The PDK used here is IHP SG13G2 with a modified .lib file: the timing, capacitance and power values were changed, while the .lef, .gds and wire RC files are unchanged. All results below are for the modified .lib, and differ from what the original PDK gives.

<file path="src/rtl/proc_pix_reader.sv">
// proc_pix_reader: forecasts raster LEAD cycles ahead, reads packed pixel pairs from ZBT bank 1 and emits RGB888 aligned to hcount/vcount
module proc_pix_reader #(
  parameter int READ_LAT = 6,
  parameter int H_TOTAL  = 1056,
  parameter int V_TOTAL  = 806,
  parameter int H_ACTIVE = 1024,
  parameter int V_ACTIVE = 768
) (
  input  logic        clk,
  input  logic        reset,
  input  logic [10:0] hcount,
  input  logic [9:0]  vcount,
  input  logic        enable,
  input  logic [35:0] read_data,
  output logic [18:0] read_addr,
  output logic [23:0] pixel,
  output logic        pixel_valid,
  output logic [7:0]  frame_count
);
  localparam int LEAD = READ_LAT + 2;
  typedef enum logic [1:0] {WAIT_SOF, RUN, MUTE} state_t;
  typedef struct packed {
    logic v;
    logic odd;
    logic vis;
    logic run;
  } tag_t;
  state_t state;
  tag_t tag [READ_LAT+1];
  logic wrap, sof, vis, run_now, show;
  logic [10:0] hf;
  logic [9:0] vf;
  logic [17:0] half;
  always_comb begin
    wrap = hcount >= 11'(H_TOTAL - LEAD);
    hf = wrap ? hcount - 11'(H_TOTAL - LEAD) : hcount + 11'(LEAD);
    vf = wrap ? (vcount == 10'(V_TOTAL - 1) ? 10'd0 : vcount + 10'd1) : vcount;
    sof = hf == 11'd0 && vf == 10'd0;
    vis = hf < 11'(H_ACTIVE) && vf < 10'(V_ACTIVE);
    // a frame's mode is decided by the state it will have at its own SOF
    run_now = sof ? enable : state == RUN;
    half = tag[READ_LAT].odd ? read_data[17:0] : read_data[35:18];
    show = tag[READ_LAT].v && tag[READ_LAT].vis && tag[READ_LAT].run;
  end
  always_ff @(posedge clk) begin
    if (reset) begin
      read_addr <= '0;
      pixel <= '0;
      pixel_valid <= 1'b0;
      frame_count <= '0;
      state <= WAIT_SOF;
      for (int i = 0; i <= READ_LAT; i++) tag[i] <= '0;
    end else begin
      read_addr <= {vf, hf[9:1]};
      tag[0] <= '{v: 1'b1, odd: hf[0], vis: vis, run: run_now};
      for (int i = 1; i <= READ_LAT; i++) tag[i] <= tag[i-1];
      pixel <= show ? {half[17:12], half[17:16], half[11:6], half[11:10], half[5:0], half[5:4]} : 24'd0;
      pixel_valid <= show;
      if (sof) begin
        state <= enable ? RUN : MUTE;
        if (enable) frame_count <= frame_count + 8'd1;
      end
    end
  end
endmodule

</file>
<file path="config.mk">
export PLATFORM = ihp-sg13g2
export DESIGN_NAME = proc_pix_reader
export DESIGN_NICKNAME = d
export VERILOG_FILES = /design/src/rtl/proc_pix_reader.sv
export SDC_FILE = /design/constraint.sdc
export NUM_CORES = 1
export LEC_CHECK = 0
export BUFFER_PORTS_ARGS = -buffer_cell sg13g2_buf_2
export CAP_MARGIN = 10
export CORE_ASPECT_RATIO = 0.9
export CORE_MARGIN = 25
export CORE_UTILIZATION = 50
export CTS_CLUSTER_DIAMETER = 40
export DETAILED_ROUTE_END_ITERATION = 7
export GPL_TIMING_DRIVEN = 0
export LIB_FILES = /design/modified/sg13g2_stdcell_typ_1p20V_25C.lib
export PLACE_DENSITY = 0.79
export SETUP_SLACK_MARGIN = 0.15
export SLEW_MARGIN = 20
export SYNTH_ARGS = -nofsm -noshare
export SYNTH_HDL_FRONTEND = slang
export SYNTH_SLANG_ARGS = --single-unit
</file>
<file path="constraint.sdc">
create_clock -name clk -period 3.6 [get_ports clk]
set_clock_uncertainty 0.05 [all_clocks]
set_input_delay 0.36 -clock clk [delete_from_list [all_inputs] [get_ports clk]]
set_output_delay 0.36 -clock clk [all_outputs]
set_load 0.005 [all_outputs]
</file>
<file path="ihp-sg13g2_excerpts/config.mk">
# Some lines of ihp-sg13g2/config.mk
# The design's config.mk overrides what is set with ?=.
export DONT_USE_CELLS += \
sg13g2_lgcp_1 \
sg13g2_sighold \
sg13g2_slgcp_1 \
sg13g2_dfrbp_2
export CORE_MARGIN ?= 17.5
export PLACE_DENSITY ?= 0.65
export MIN_ROUTING_LAYER    ?= Metal2
export MAX_ROUTING_LAYER    ?= Metal5
</file>
<file path="ihp-sg13g2_excerpts/tech.lef">
# Some lines of ihp-sg13g2/lef/sg13g2_tech.lef
LAYER Metal1
  TYPE ROUTING ;
  DIRECTION HORIZONTAL ;
  PITCH 0.42 ;
  WIDTH 0.16 ;
END Metal1
LAYER Metal2
  TYPE ROUTING ;
  DIRECTION VERTICAL ;
  PITCH 0.48 ;
  WIDTH 0.20 ;
END Metal2
LAYER Metal3
  TYPE ROUTING ;
  DIRECTION HORIZONTAL ;
  PITCH 0.42 ;
  WIDTH 0.20 ;
END Metal3
LAYER Metal4
  TYPE ROUTING ;
  DIRECTION VERTICAL ;
  PITCH 0.48 ;
  WIDTH 0.20 ;
END Metal4
LAYER Metal5
  TYPE ROUTING ;
  DIRECTION HORIZONTAL ;
  PITCH 0.42 ;
  WIDTH 0.20 ;
END Metal5
# Some lines of ihp-sg13g2/lef/sg13g2_stdcell.lef
SITE CoreSite
  CLASS CORE ;
  SIZE 0.48 BY 3.78 ;
END CoreSite
</file>
<file path="ihp-sg13g2_excerpts/setRC.tcl">
# Some lines of ihp-sg13g2/setRC.tcl
# kohm/um and pF/um, for estimates until the routed wires are extracted.
set_layer_rc -layer Metal2 -resistance 2.53519E-03 -capacitance 1.69121E-04
set_layer_rc -layer Metal3 -resistance 1.54329E-03 -capacitance 1.82832E-04
set_layer_rc -layer Metal4 -resistance 6.31424E-04 -capacitance 1.66454E-04
set_layer_rc -layer Metal5 -resistance 6.84051E-04 -capacitance 8.57431E-05
set_wire_rc -signal -resistance 2.07259E-03 -capacitance 1.73072E-04
set_wire_rc -clock -resistance 2.48603E-03 -capacitance 1.44812E-04
</file>
<file path="ihp-sg13g2_excerpts/modified/cells.lib">
/* Modified .lib (not the original IHP SG13G2 values) */
/* Excerpt of the modified library that the flow read. Cells: for some kinds of gate, the type with
   the most total area after synthesis. Some cells of the worst setup path after synthesis are
   included. Delay tables are given for some arcs of that path, cut to the rows and columns near its
   slews and loads. Of an arc's conditions, only those that set its delay on the path are kept.
   Further tables are examples, with their first few index points only. Other cells, attributes and
   tables are omitted. */
/* /design/modified/sg13g2_stdcell_typ_1p20V_25C.lib (modified) */
library (sg13g2_stdcell_typ_1p20V_25C) {
  delay_model : table_lookup;
  capacitive_load_unit (1,pf);
  leakage_power_unit : "1pW";
  time_unit : "1ns";
  voltage_unit : "1V";
  nom_voltage : 1.2;
  power_lut_template (POWER_7x7ds1) {
    variable_1 : input_transition_time;
    variable_2 : total_output_net_capacitance;
  }
  lu_table_template (TIMING_DELAY_7x7ds1) {
    variable_1 : input_net_transition;
    variable_2 : total_output_net_capacitance;
  }
  power_lut_template (passive_POWER_7x1ds1) {
    variable_1 : input_transition_time;
  }
  cell (sg13g2_a21o_2) {
    area : 14.5152;
    pin (X) {
      direction : "output";
      function : "((A1*A2)+B1)";
      max_capacitance : 0.6;
      timing () {
        related_pin : "A1";
        timing_sense : positive_unate;
        timing_type : combinational;
        when : "!B1";
        cell_rise (TIMING_DELAY_7x7ds1) {
          index_1 ("0.174, 0.3294, 0.6408");
          index_2 ("0.001, 0.0468");
          values ( \
            "0.114973, 0.175311", \
            "0.145276, 0.208554", \
            "0.188121, 0.256637" \
          );
        }
      }
    }
    pin (A1) {
      direction : "input";
      capacitance : 0.00307265;
    }
    pin (A2) {
      direction : "input";
      capacitance : 0.00306592;
    }
    pin (B1) {
      direction : "input";
      capacitance : 0.00291344;
    }
  }
  cell (sg13g2_a21oi_1) {
    area : 9.072;
    cell_leakage_power : 140.807;
    pin (Y) {
      direction : "output";
      function : "!((A1*A2)+B1)";
      max_capacitance : 0.3;
      internal_power () {
        related_pin : "B1";
        rise_power (POWER_7x7ds1) {
          index_1 ("0.0186, 0.0966");
          index_2 ("0.001, 0.0234, 0.039");
          values ( \
            "0.00176382, 0.00211574, 0.00208328", \
            "0.00171707, 0.00192001, 0.00195778" \
          );
        }
      }
    }
    pin (A1) {
      direction : "input";
      capacitance : 0.00319476;
    }
    pin (A2) {
      direction : "input";
      capacitance : 0.00323246;
    }
    pin (B1) {
      direction : "input";
      capacitance : 0.00305099;
    }
  }
  cell (sg13g2_a221oi_1) {
    area : 14.5152;
    pin (Y) {
      direction : "output";
      function : "!((A1*A2)+(B1*B2)+C1)";
      max_capacitance : 0.3;
      timing () {
        related_pin : "A1";
        timing_sense : negative_unate;
        timing_type : combinational;
        when : "(A2 * B1 * !B2 * !C1)";
        cell_rise (TIMING_DELAY_7x7ds1) {
          index_1 ("0.0186, 0.0966");
          index_2 ("0.001, 0.0234");
          values ( \
            "0.0811604, 0.233586", \
            "0.102704, 0.256728" \
          );
        }
      }
    }
    pin (A1) {
      direction : "input";
      capacitance : 0.00314454;
    }
    pin (A2) {
      direction : "input";
      capacitance : 0.00318262;
    }
    pin (B1) {
      direction : "input";
      capacitance : 0.0031;
    }
    pin (B2) {
      direction : "input";
      capacitance : 0.00320183;
    }
    pin (C1) {
      direction : "input";
      capacitance : 0.00302725;
    }
  }
  cell (sg13g2_and2_1) {
    area : 9.072;
    cell_leakage_power : 240.818;
    pin (X) {
      direction : "output";
      function : "(A*B)";
      max_capacitance : 0.3;
      timing () {
        related_pin : "A";
        timing_sense : positive_unate;
        timing_type : combinational;
        cell_rise (TIMING_DELAY_7x7ds1) {
          index_1 ("0.0186, 0.0966");
          index_2 ("0.001, 0.0234");
          values ( \
            "0.0377896, 0.0769967", \
            "0.0561377, 0.0958996" \
          );
        }
      }
    }
    pin (A) {
      direction : "input";
      capacitance : 0.00292394;
    }
    pin (B) {
      direction : "input";
      capacitance : 0.00291654;
    }
  }
  cell (sg13g2_buf_1) {
    area : 7.2576;
    cell_leakage_power : 153.341;
    pin (X) {
      direction : "output";
      function : "A";
      max_capacitance : 0.3;
    }
    pin (A) {
      direction : "input";
      capacitance : 0.00251236;
    }
  }
  cell (sg13g2_buf_4) {
    area : 14.5152;
    pin (X) {
      direction : "output";
      function : "A";
      max_capacitance : 1.2;
      timing () {
        related_pin : "A";
        timing_sense : positive_unate;
        timing_type : combinational;
        cell_rise (TIMING_DELAY_7x7ds1) {
          index_1 ("0.0186, 0.0966, 0.174");
          index_2 ("0.001, 0.0936");
          values ( \
            "0.0708627, 0.146472", \
            "0.112562, 0.189354", \
            "0.142069, 0.221334" \
          );
        }
      }
    }
    pin (A) {
      direction : "input";
      capacitance : 0.00410939;
    }
  }
  cell (sg13g2_dfrbpq_1) {
    area : 48.9888;
    cell_leakage_power : 1148.66;
    pin (Q) {
      direction : "output";
      function : "IQ";
      max_capacitance : 0.3;
      timing () {
        related_pin : "CLK";
        timing_sense : non_unate;
        timing_type : rising_edge;
        cell_rise (TIMING_DELAY_7x7ds1) {
          index_1 ("0.0186, 0.0966, 0.174");
          index_2 ("0.001, 0.0234");
          values ( \
            "0.10004, 0.141796", \
            "0.124085, 0.166209", \
            "0.140513, 0.18256" \
          );
        }
      }
    }
    pin (CLK) {
      direction : "input";
      capacitance : 0.00335131;
      internal_power () {
        rise_power (passive_POWER_7x1ds1) {
          index_1 ("0.0186, 0.0966");
          values ( \
            "0.00806416, 0.00778216" \
          );
        }
      }
    }
    pin (D) {
      direction : "input";
      capacitance : 0.00171774;
    }
    pin (RESET_B) {
      direction : "input";
      capacitance : 0.00615486;
    }
    ff (IQ,IQN) {
      clear : "RESET_B'";
      clocked_on : "CLK";
      next_state : "D";
    }
  }
  cell (sg13g2_inv_1) {
    area : 5.4432;
    cell_leakage_power : 97.655;
    pin (Y) {
      direction : "output";
      function : "!(A)";
      max_capacitance : 0.3;
      timing () {
        related_pin : "A";
        timing_sense : negative_unate;
        timing_type : combinational;
        cell_rise (TIMING_DELAY_7x7ds1) {
          index_1 ("0.0186, 0.0966, 0.174");
          index_2 ("0.001, 0.0234, 0.039");
          values ( \
            "0.0207703, 0.0857459, 0.129418", \
            "0.0402317, 0.128653, 0.174065", \
            "0.0499539, 0.16264, 0.213349" \
          );
        }
      }
    }
    pin (A) {
      direction : "input";
      capacitance : 0.00309685;
    }
  }
  cell (sg13g2_mux2_1) {
    area : 18.144;
    cell_leakage_power : 403.996;
    pin (X) {
      direction : "output";
      function : "(!S*A0)+(S*A1)";
      max_capacitance : 0.3;
      timing () {
        related_pin : "S";
        timing_sense : negative_unate;
        timing_type : combinational;
        when : "(A0 * !A1)";
        cell_rise (TIMING_DELAY_7x7ds1) {
          index_1 ("0.0186, 0.0966, 0.174");
          index_2 ("0.001, 0.0234, 0.039");
          values ( \
            "0.0681816, 0.109034, 0.134807", \
            "0.0878292, 0.128743, 0.154525", \
            "0.100048, 0.140947, 0.166681" \
          );
        }
      }
    }
    pin (A0) {
      direction : "input";
      capacitance : 0.00283616;
    }
    pin (A1) {
      direction : "input";
      capacitance : 0.0029423;
    }
    pin (S) {
      direction : "input";
      capacitance : 0.00515132;
    }
  }
  cell (sg13g2_nand2_1) {
    area : 7.2576;
    cell_leakage_power : 119.431;
    pin (Y) {
      direction : "output";
      function : "!(A*B)";
      max_capacitance : 0.3;
      timing () {
        related_pin : "A";
        timing_sense : negative_unate;
        timing_type : combinational;
        cell_rise (TIMING_DELAY_7x7ds1) {
          index_1 ("0.0186, 0.0966, 0.174");
          index_2 ("0.001, 0.0234");
          values ( \
            "0.0195375, 0.0746999", \
            "0.0375868, 0.111381", \
            "0.0465942, 0.140445" \
          );
        }
      }
    }
    pin (A) {
      direction : "input";
      capacitance : 0.00265506;
    }
    pin (B) {
      direction : "input";
      capacitance : 0.00273987;
    }
  }
  cell (sg13g2_nor2b_1) {
    area : 9.072;
    cell_leakage_power : 208.413;
    pin (Y) {
      direction : "output";
      function : "!(A+!B_N)";
      max_capacitance : 0.3;
      internal_power () {
        related_pin : "B_N";
        rise_power (POWER_7x7ds1) {
          index_1 ("0.0186, 0.0966");
          index_2 ("0.001, 0.0234, 0.039");
          values ( \
            "0.00275048, 0.00285592, 0.00284839", \
            "0.00268767, 0.00282263, 0.00288169" \
          );
        }
      }
    }
    pin (A) {
      direction : "input";
      capacitance : 0.00280654;
    }
    pin (B_N) {
      direction : "input";
      capacitance : 0.00217529;
    }
  }
  cell (sg13g2_nor4_2) {
    area : 21.7728;
    pin (Y) {
      direction : "output";
      function : "!(A+B+C+D)";
      max_capacitance : 0.6;
      timing () {
        related_pin : "A";
        timing_sense : negative_unate;
        timing_type : combinational;
        cell_rise (TIMING_DELAY_7x7ds1) {
          index_1 ("0.0186, 0.0966");
          index_2 ("0.001, 0.0468, 0.078");
          values ( \
            "0.10898, 0.378392, 0.559084", \
            "0.133927, 0.403878, 0.585219" \
          );
        }
      }
    }
    pin (A) {
      direction : "input";
      capacitance : 0.00552852;
    }
    pin (B) {
      direction : "input";
      capacitance : 0.00548847;
    }
    pin (C) {
      direction : "input";
      capacitance : 0.00544518;
    }
    pin (D) {
      direction : "input";
      capacitance : 0.00531261;
    }
  }
  cell (sg13g2_o21ai_1) {
    area : 9.072;
    cell_leakage_power : 173.497;
    pin (Y) {
      direction : "output";
      function : "!((A1+A2)*B1)";
      max_capacitance : 0.3;
      timing () {
        related_pin : "A1";
        timing_sense : negative_unate;
        timing_type : combinational;
        cell_fall (TIMING_DELAY_7x7ds1) {
          index_1 ("0.0186, 0.0966, 0.174");
          index_2 ("0.001, 0.0234, 0.039");
          values ( \
            "0.0468061, 0.142798, 0.208157", \
            "0.0739443, 0.178321, 0.244152", \
            "0.0907849, 0.208361, 0.276794" \
          );
        }
      }
    }
    pin (A1) {
      direction : "input";
      capacitance : 0.00367499;
    }
    pin (A2) {
      direction : "input";
      capacitance : 0.00364125;
    }
    pin (B1) {
      direction : "input";
      capacitance : 0.0034985;
    }
  }
  cell (sg13g2_or3_2) {
    area : 14.5152;
    cell_leakage_power : 296.47;
    pin (X) {
      direction : "output";
      function : "(A+B+C)";
      max_capacitance : 0.6;
      timing () {
        related_pin : "A";
        timing_sense : positive_unate;
        timing_type : combinational;
        cell_rise (TIMING_DELAY_7x7ds1) {
          index_1 ("0.0186, 0.0966, 0.174");
          index_2 ("0.001, 0.0468, 0.078");
          values ( \
            "0.0461706, 0.0918381, 0.119073", \
            "0.0733119, 0.119418, 0.146574", \
            "0.0927576, 0.140121, 0.167198" \
          );
        }
      }
    }
    pin (A) {
      direction : "input";
      capacitance : 0.00243055;
    }
    pin (B) {
      direction : "input";
      capacitance : 0.00237025;
    }
    pin (C) {
      direction : "input";
      capacitance : 0.00225291;
    }
  }
  cell (sg13g2_tiehi) {
    area : 7.2576;
    cell_leakage_power : 127.165;
    pin (L_HI) {
      direction : "output";
      function : "1";
    }
  }
  cell (sg13g2_xnor2_1) {
    area : 14.5152;
    cell_leakage_power : 352.528;
    pin (Y) {
      direction : "output";
      function : "!(A^B)";
      max_capacitance : 0.3;
      timing () {
        related_pin : "A";
        timing_sense : non_unate;
        timing_type : combinational;
        cell_rise (TIMING_DELAY_7x7ds1) {
          index_1 ("0.0186, 0.0966");
          index_2 ("0.001, 0.0234");
          values ( \
            "0.0326377, 0.111849", \
            "0.0491627, 0.13115" \
          );
        }
      }
    }
    pin (A) {
      direction : "input";
      capacitance : 0.00579044;
    }
    pin (B) {
      direction : "input";
      capacitance : 0.00524096;
    }
  }
}
</file>
The following results are with the modified .lib, not the original.
Cells and area after synthesis, for the excerpt's cell types
instances and area
  library cell      count  total area (um^2)
  dfrbpq_1          76     3723.1
  nor2b_1           55     499.0
  a21oi_1           26     235.9
  mux2_1            8      145.2
  buf_1             18     130.6
  xnor2_1           8      116.1
  nand2_1           13     94.3
  o21ai_1           10     90.7
  and2_1            9      81.6
  inv_1             8      43.5
  or3_2             3      43.5
  a221oi_1          2      29.0
  nor4_2            1      21.8
  a21o_2            1      14.5
  buf_4             1      14.5
  tiehi             1      7.3
  other types (15)  86     776.6
  all cells         326    6067.4

Cell delays on the worst setup path before layout
No wires, ideal clock.

launch
  path kind = input -> register
  input arrival = 0.3600 ns

arcs
  library cell  arc      transitions   input transition (ns)  load capacitance (pF)  cell delay (ns)
  nor4_2        A -> Y   fall -> rise  0.0000                 0.0271                 0.2564
  a21o_2        A1 -> X  rise -> rise  0.2774                 0.0148                 0.1539
  o21ai_1       A1 -> Y  rise -> fall  0.0419                 0.0032                 0.0645
  a221oi_1      A1 -> Y  fall -> rise  0.0417                 0.0081                 0.1357
  buf_4         A -> X   rise -> rise  0.1288                 0.0336                 0.1522
  o21ai_1       A1 -> Y  rise -> fall  0.0540                 0.0051                 0.0774
  mux2_1        S -> X   fall -> rise  0.0550                 0.0017                 0.0786

at the end point
  data arrival time = 1.2788 ns
  required time = 3.4766 ns
  setup slack = 2.1978 ns

The following results are with the modified .lib, not the original.
==> results.cfg <==
[status]
status = finished, violations left
failed_checks = fanout limit

[detailed_routing]
routed_via_density = 4.883
wl_per_cell_um = 23.00
wirelength_um = 12580
vias = 2671
drt_iter0_drc = 186
firstDrtPassIters = 4
ant_nets = 0
drc = 0
metal3WireLength_um = 5596
wl_metal2_um = 6777
dr_wl_metal4_um = 207

[clock_network]
cts_made_buffers = 17
cts_tree = built
cts_resized = 0
ctsRootBufferMaster = buf_4
post-cts-setup-buffer-count = 0
cts.sink_count = 76
htreeDepth = 4
clock_path_buffers = 2
path_clk_slew_ps = 40
ctsHoldBuffers = 0
clk_latency_ps = 350

[worst_setup_path]
r2r_slack_ps = 2670
cp_max_fo = 8
setup.worst_path.end = frame_count[3]
cp-start-kind = primary input
rr_worst_depth = 7
r2r_end = pixel[21]
crit_start = hcount[7]
required_ps = 3820
cp.arrival_ps = 1770
rr_startpoint = tag[0][26]
path_class = primary input to register
end_kind = register

[final_layout]
nFillCells = 565
syn2layout_area_growth_pct = 34.06
nNetsFinal = 605
diodes = 0
post-route-util_pct = 69.18
drive_gt1_share_pct = 25.23

[timing]
fmax_mhz = 646.1
period_share_pct = 42.99
slew_headroom_pct = 86.15
setup-violations-final = 0
tightest_slew_ps = 347.3
whs_ps = 106.6
rsz0062_at_grt = false
period_minus_slack_ps = 1548
finalHoldViolCount = 0
drv_slew = 0
drv_fanout = 1
final.setup.tns_ps = 0

[floorplan]
die_w_um = 166.1
io_pins = 112
tapCellCount = 0
dieArea_mm2 = 0.02567
start_util_pct = 51.60
rows = 27
die_h_um = 154.5
core_mm2 = 0.01176

[grt]
grt_usage_pct = 6.774
grt_pass1_wl_um = 19180
antenna_found_initial = 0
grt_max_degree = 17
gr-total-overflow = 0
grt_pass1_vias = 2749

[synthesis]
avgSynthCellArea_um2 = 18.61
syn_inst = 326
ys_types = 31
yosysSeqAreaShare_pct = 61.36
ys_ff_latch = 76
ys_warn_count = 2
syn-cell-area_mm2 = 0.006067
synth_flop_cell = dfrbpq_1

[pwr]
ir_drop_mv = 1.868
p_leak_nw = 557.5
power_mw = 1.421
power_density_mw_per_mm2 = 174.7

[job]
drv_cap = 0

[worst_hold_path]
min_path_type = primary input to register

[placement]
routabilityCongestion = 0.5978
hpwl_um = 10560
port-buffer-count = 111
-- layer usage --
layer	GRT usage (%)	part of all wire, %
Metal4	0.1229	1.6
Metal3	10.77	44
Metal5	0	0
Metal2	16.95	54
-- cells by family (layout without fill, tap and decap cells) --
logic type	after synthesis	in the layout	synth area share (%)
compound gates	40	40	6.340
xor+xnor	14	14	3.349
buf+inv	28	174	3.260
flops	76	76	61.36
mux	9	9	2.721
other cells	1	76	0.1196
simple gates	158	158	22.85
-- worst max-delay path: stages --
cell and delay (ps):
buf_2 90, nor4_2 330, a21o_2 180, o21ai_1 70, a221oi_1 190, buf_4 160
buf_1 170, o21ai_1 130, mux2_1 90
-- cell usage after synthesis, types with 2 or more instances --
master    instances  area share (%)
nor2_1           51             6.1
buf_1            18             2.2
a221oi_1          2            0.48
nor2b_1          55             8.2
nand3_1           5            0.75
mux2_1            8             2.4
inv_1             8            0.72
nand2_1          13             1.6
and2_1            9             1.3
nor3_1            5            0.75
xnor2_1           8             1.9
nand4_1           5            0.90
nor4_1            3            0.54
a21oi_1          26             3.9
o21ai_1          10             1.5
or3_2             3            0.72
dfrbpq_1         76              61
xor2_1            6             1.4
and3_1            3            0.63
-- flip-flops by register name, summed over array words and instances, names as in the netlist --
name         count
tag             28
read_addr       19
pixel           18
frame_count      8
state            2
pixel_valid      1
-- worst min-delay path by stage --
stage                from           end  depth (start not counted)
6_report        hcount[3]  read_addr[2]                          2
5_1_grt         hcount[3]  read_addr[2]                          2
4_1_cts         hcount[3]  read_addr[2]                          2
3_5_place_dp    tag[0][5]     tag[0][9]                          1
3_3_place_gp   tag[0][16]    tag[0][20]                          1
2_1_floorplan   tag[0][6]    tag[0][10]                          1
-- where the power goes --
part,switching [mW],total [mW],internal (mW)
combinational,0.0523,0.0853,0.0330
sequential,0.00307,0.851,0.848
clock,0.237,0.485,0.248
-- cells in the final DEF (no fill, tap or decap), drive strengths merged, types with 10 or more instances in the layout --
cell	n
buf	162
dfrbpq	76
tiehi	76
nor2b	55
nor2	51
a21oi	27
nand2	13
inv	12
o21ai	10
-- cell type report --
type	count	area (µm²)	area share [%]
inverters	8	43.55	0.5354
repair buffers	125	1109	13.63
plain buffers	20	154.2	1.896
clock buffers	17	391.9	4.818
tie cells	76	551.6	6.781
clock inverters	4	21.77	0.2677
flip-flops and latches	76	3723	45.77
multi-input cells	221	2139	26.30
-- stage by stage --
| step | std cells | worst slack, ps | cell area, µm² |
|---|---|---|---|
| 3_5_place_dp | 526 | 1725 | 7720 |
| 3_3_place_gp | 512 | 1952 | 7619 |
| 4_1_cts | 547 | 2086 | 8134 |
| 5_1_grt | 547 | 1967 | 8134 |
| 6_report | 547 | 2052 | 8134 |
| 2_1_floorplan | 401 | 2198 | 6612 |
Power figures use the tool's default switching activity.
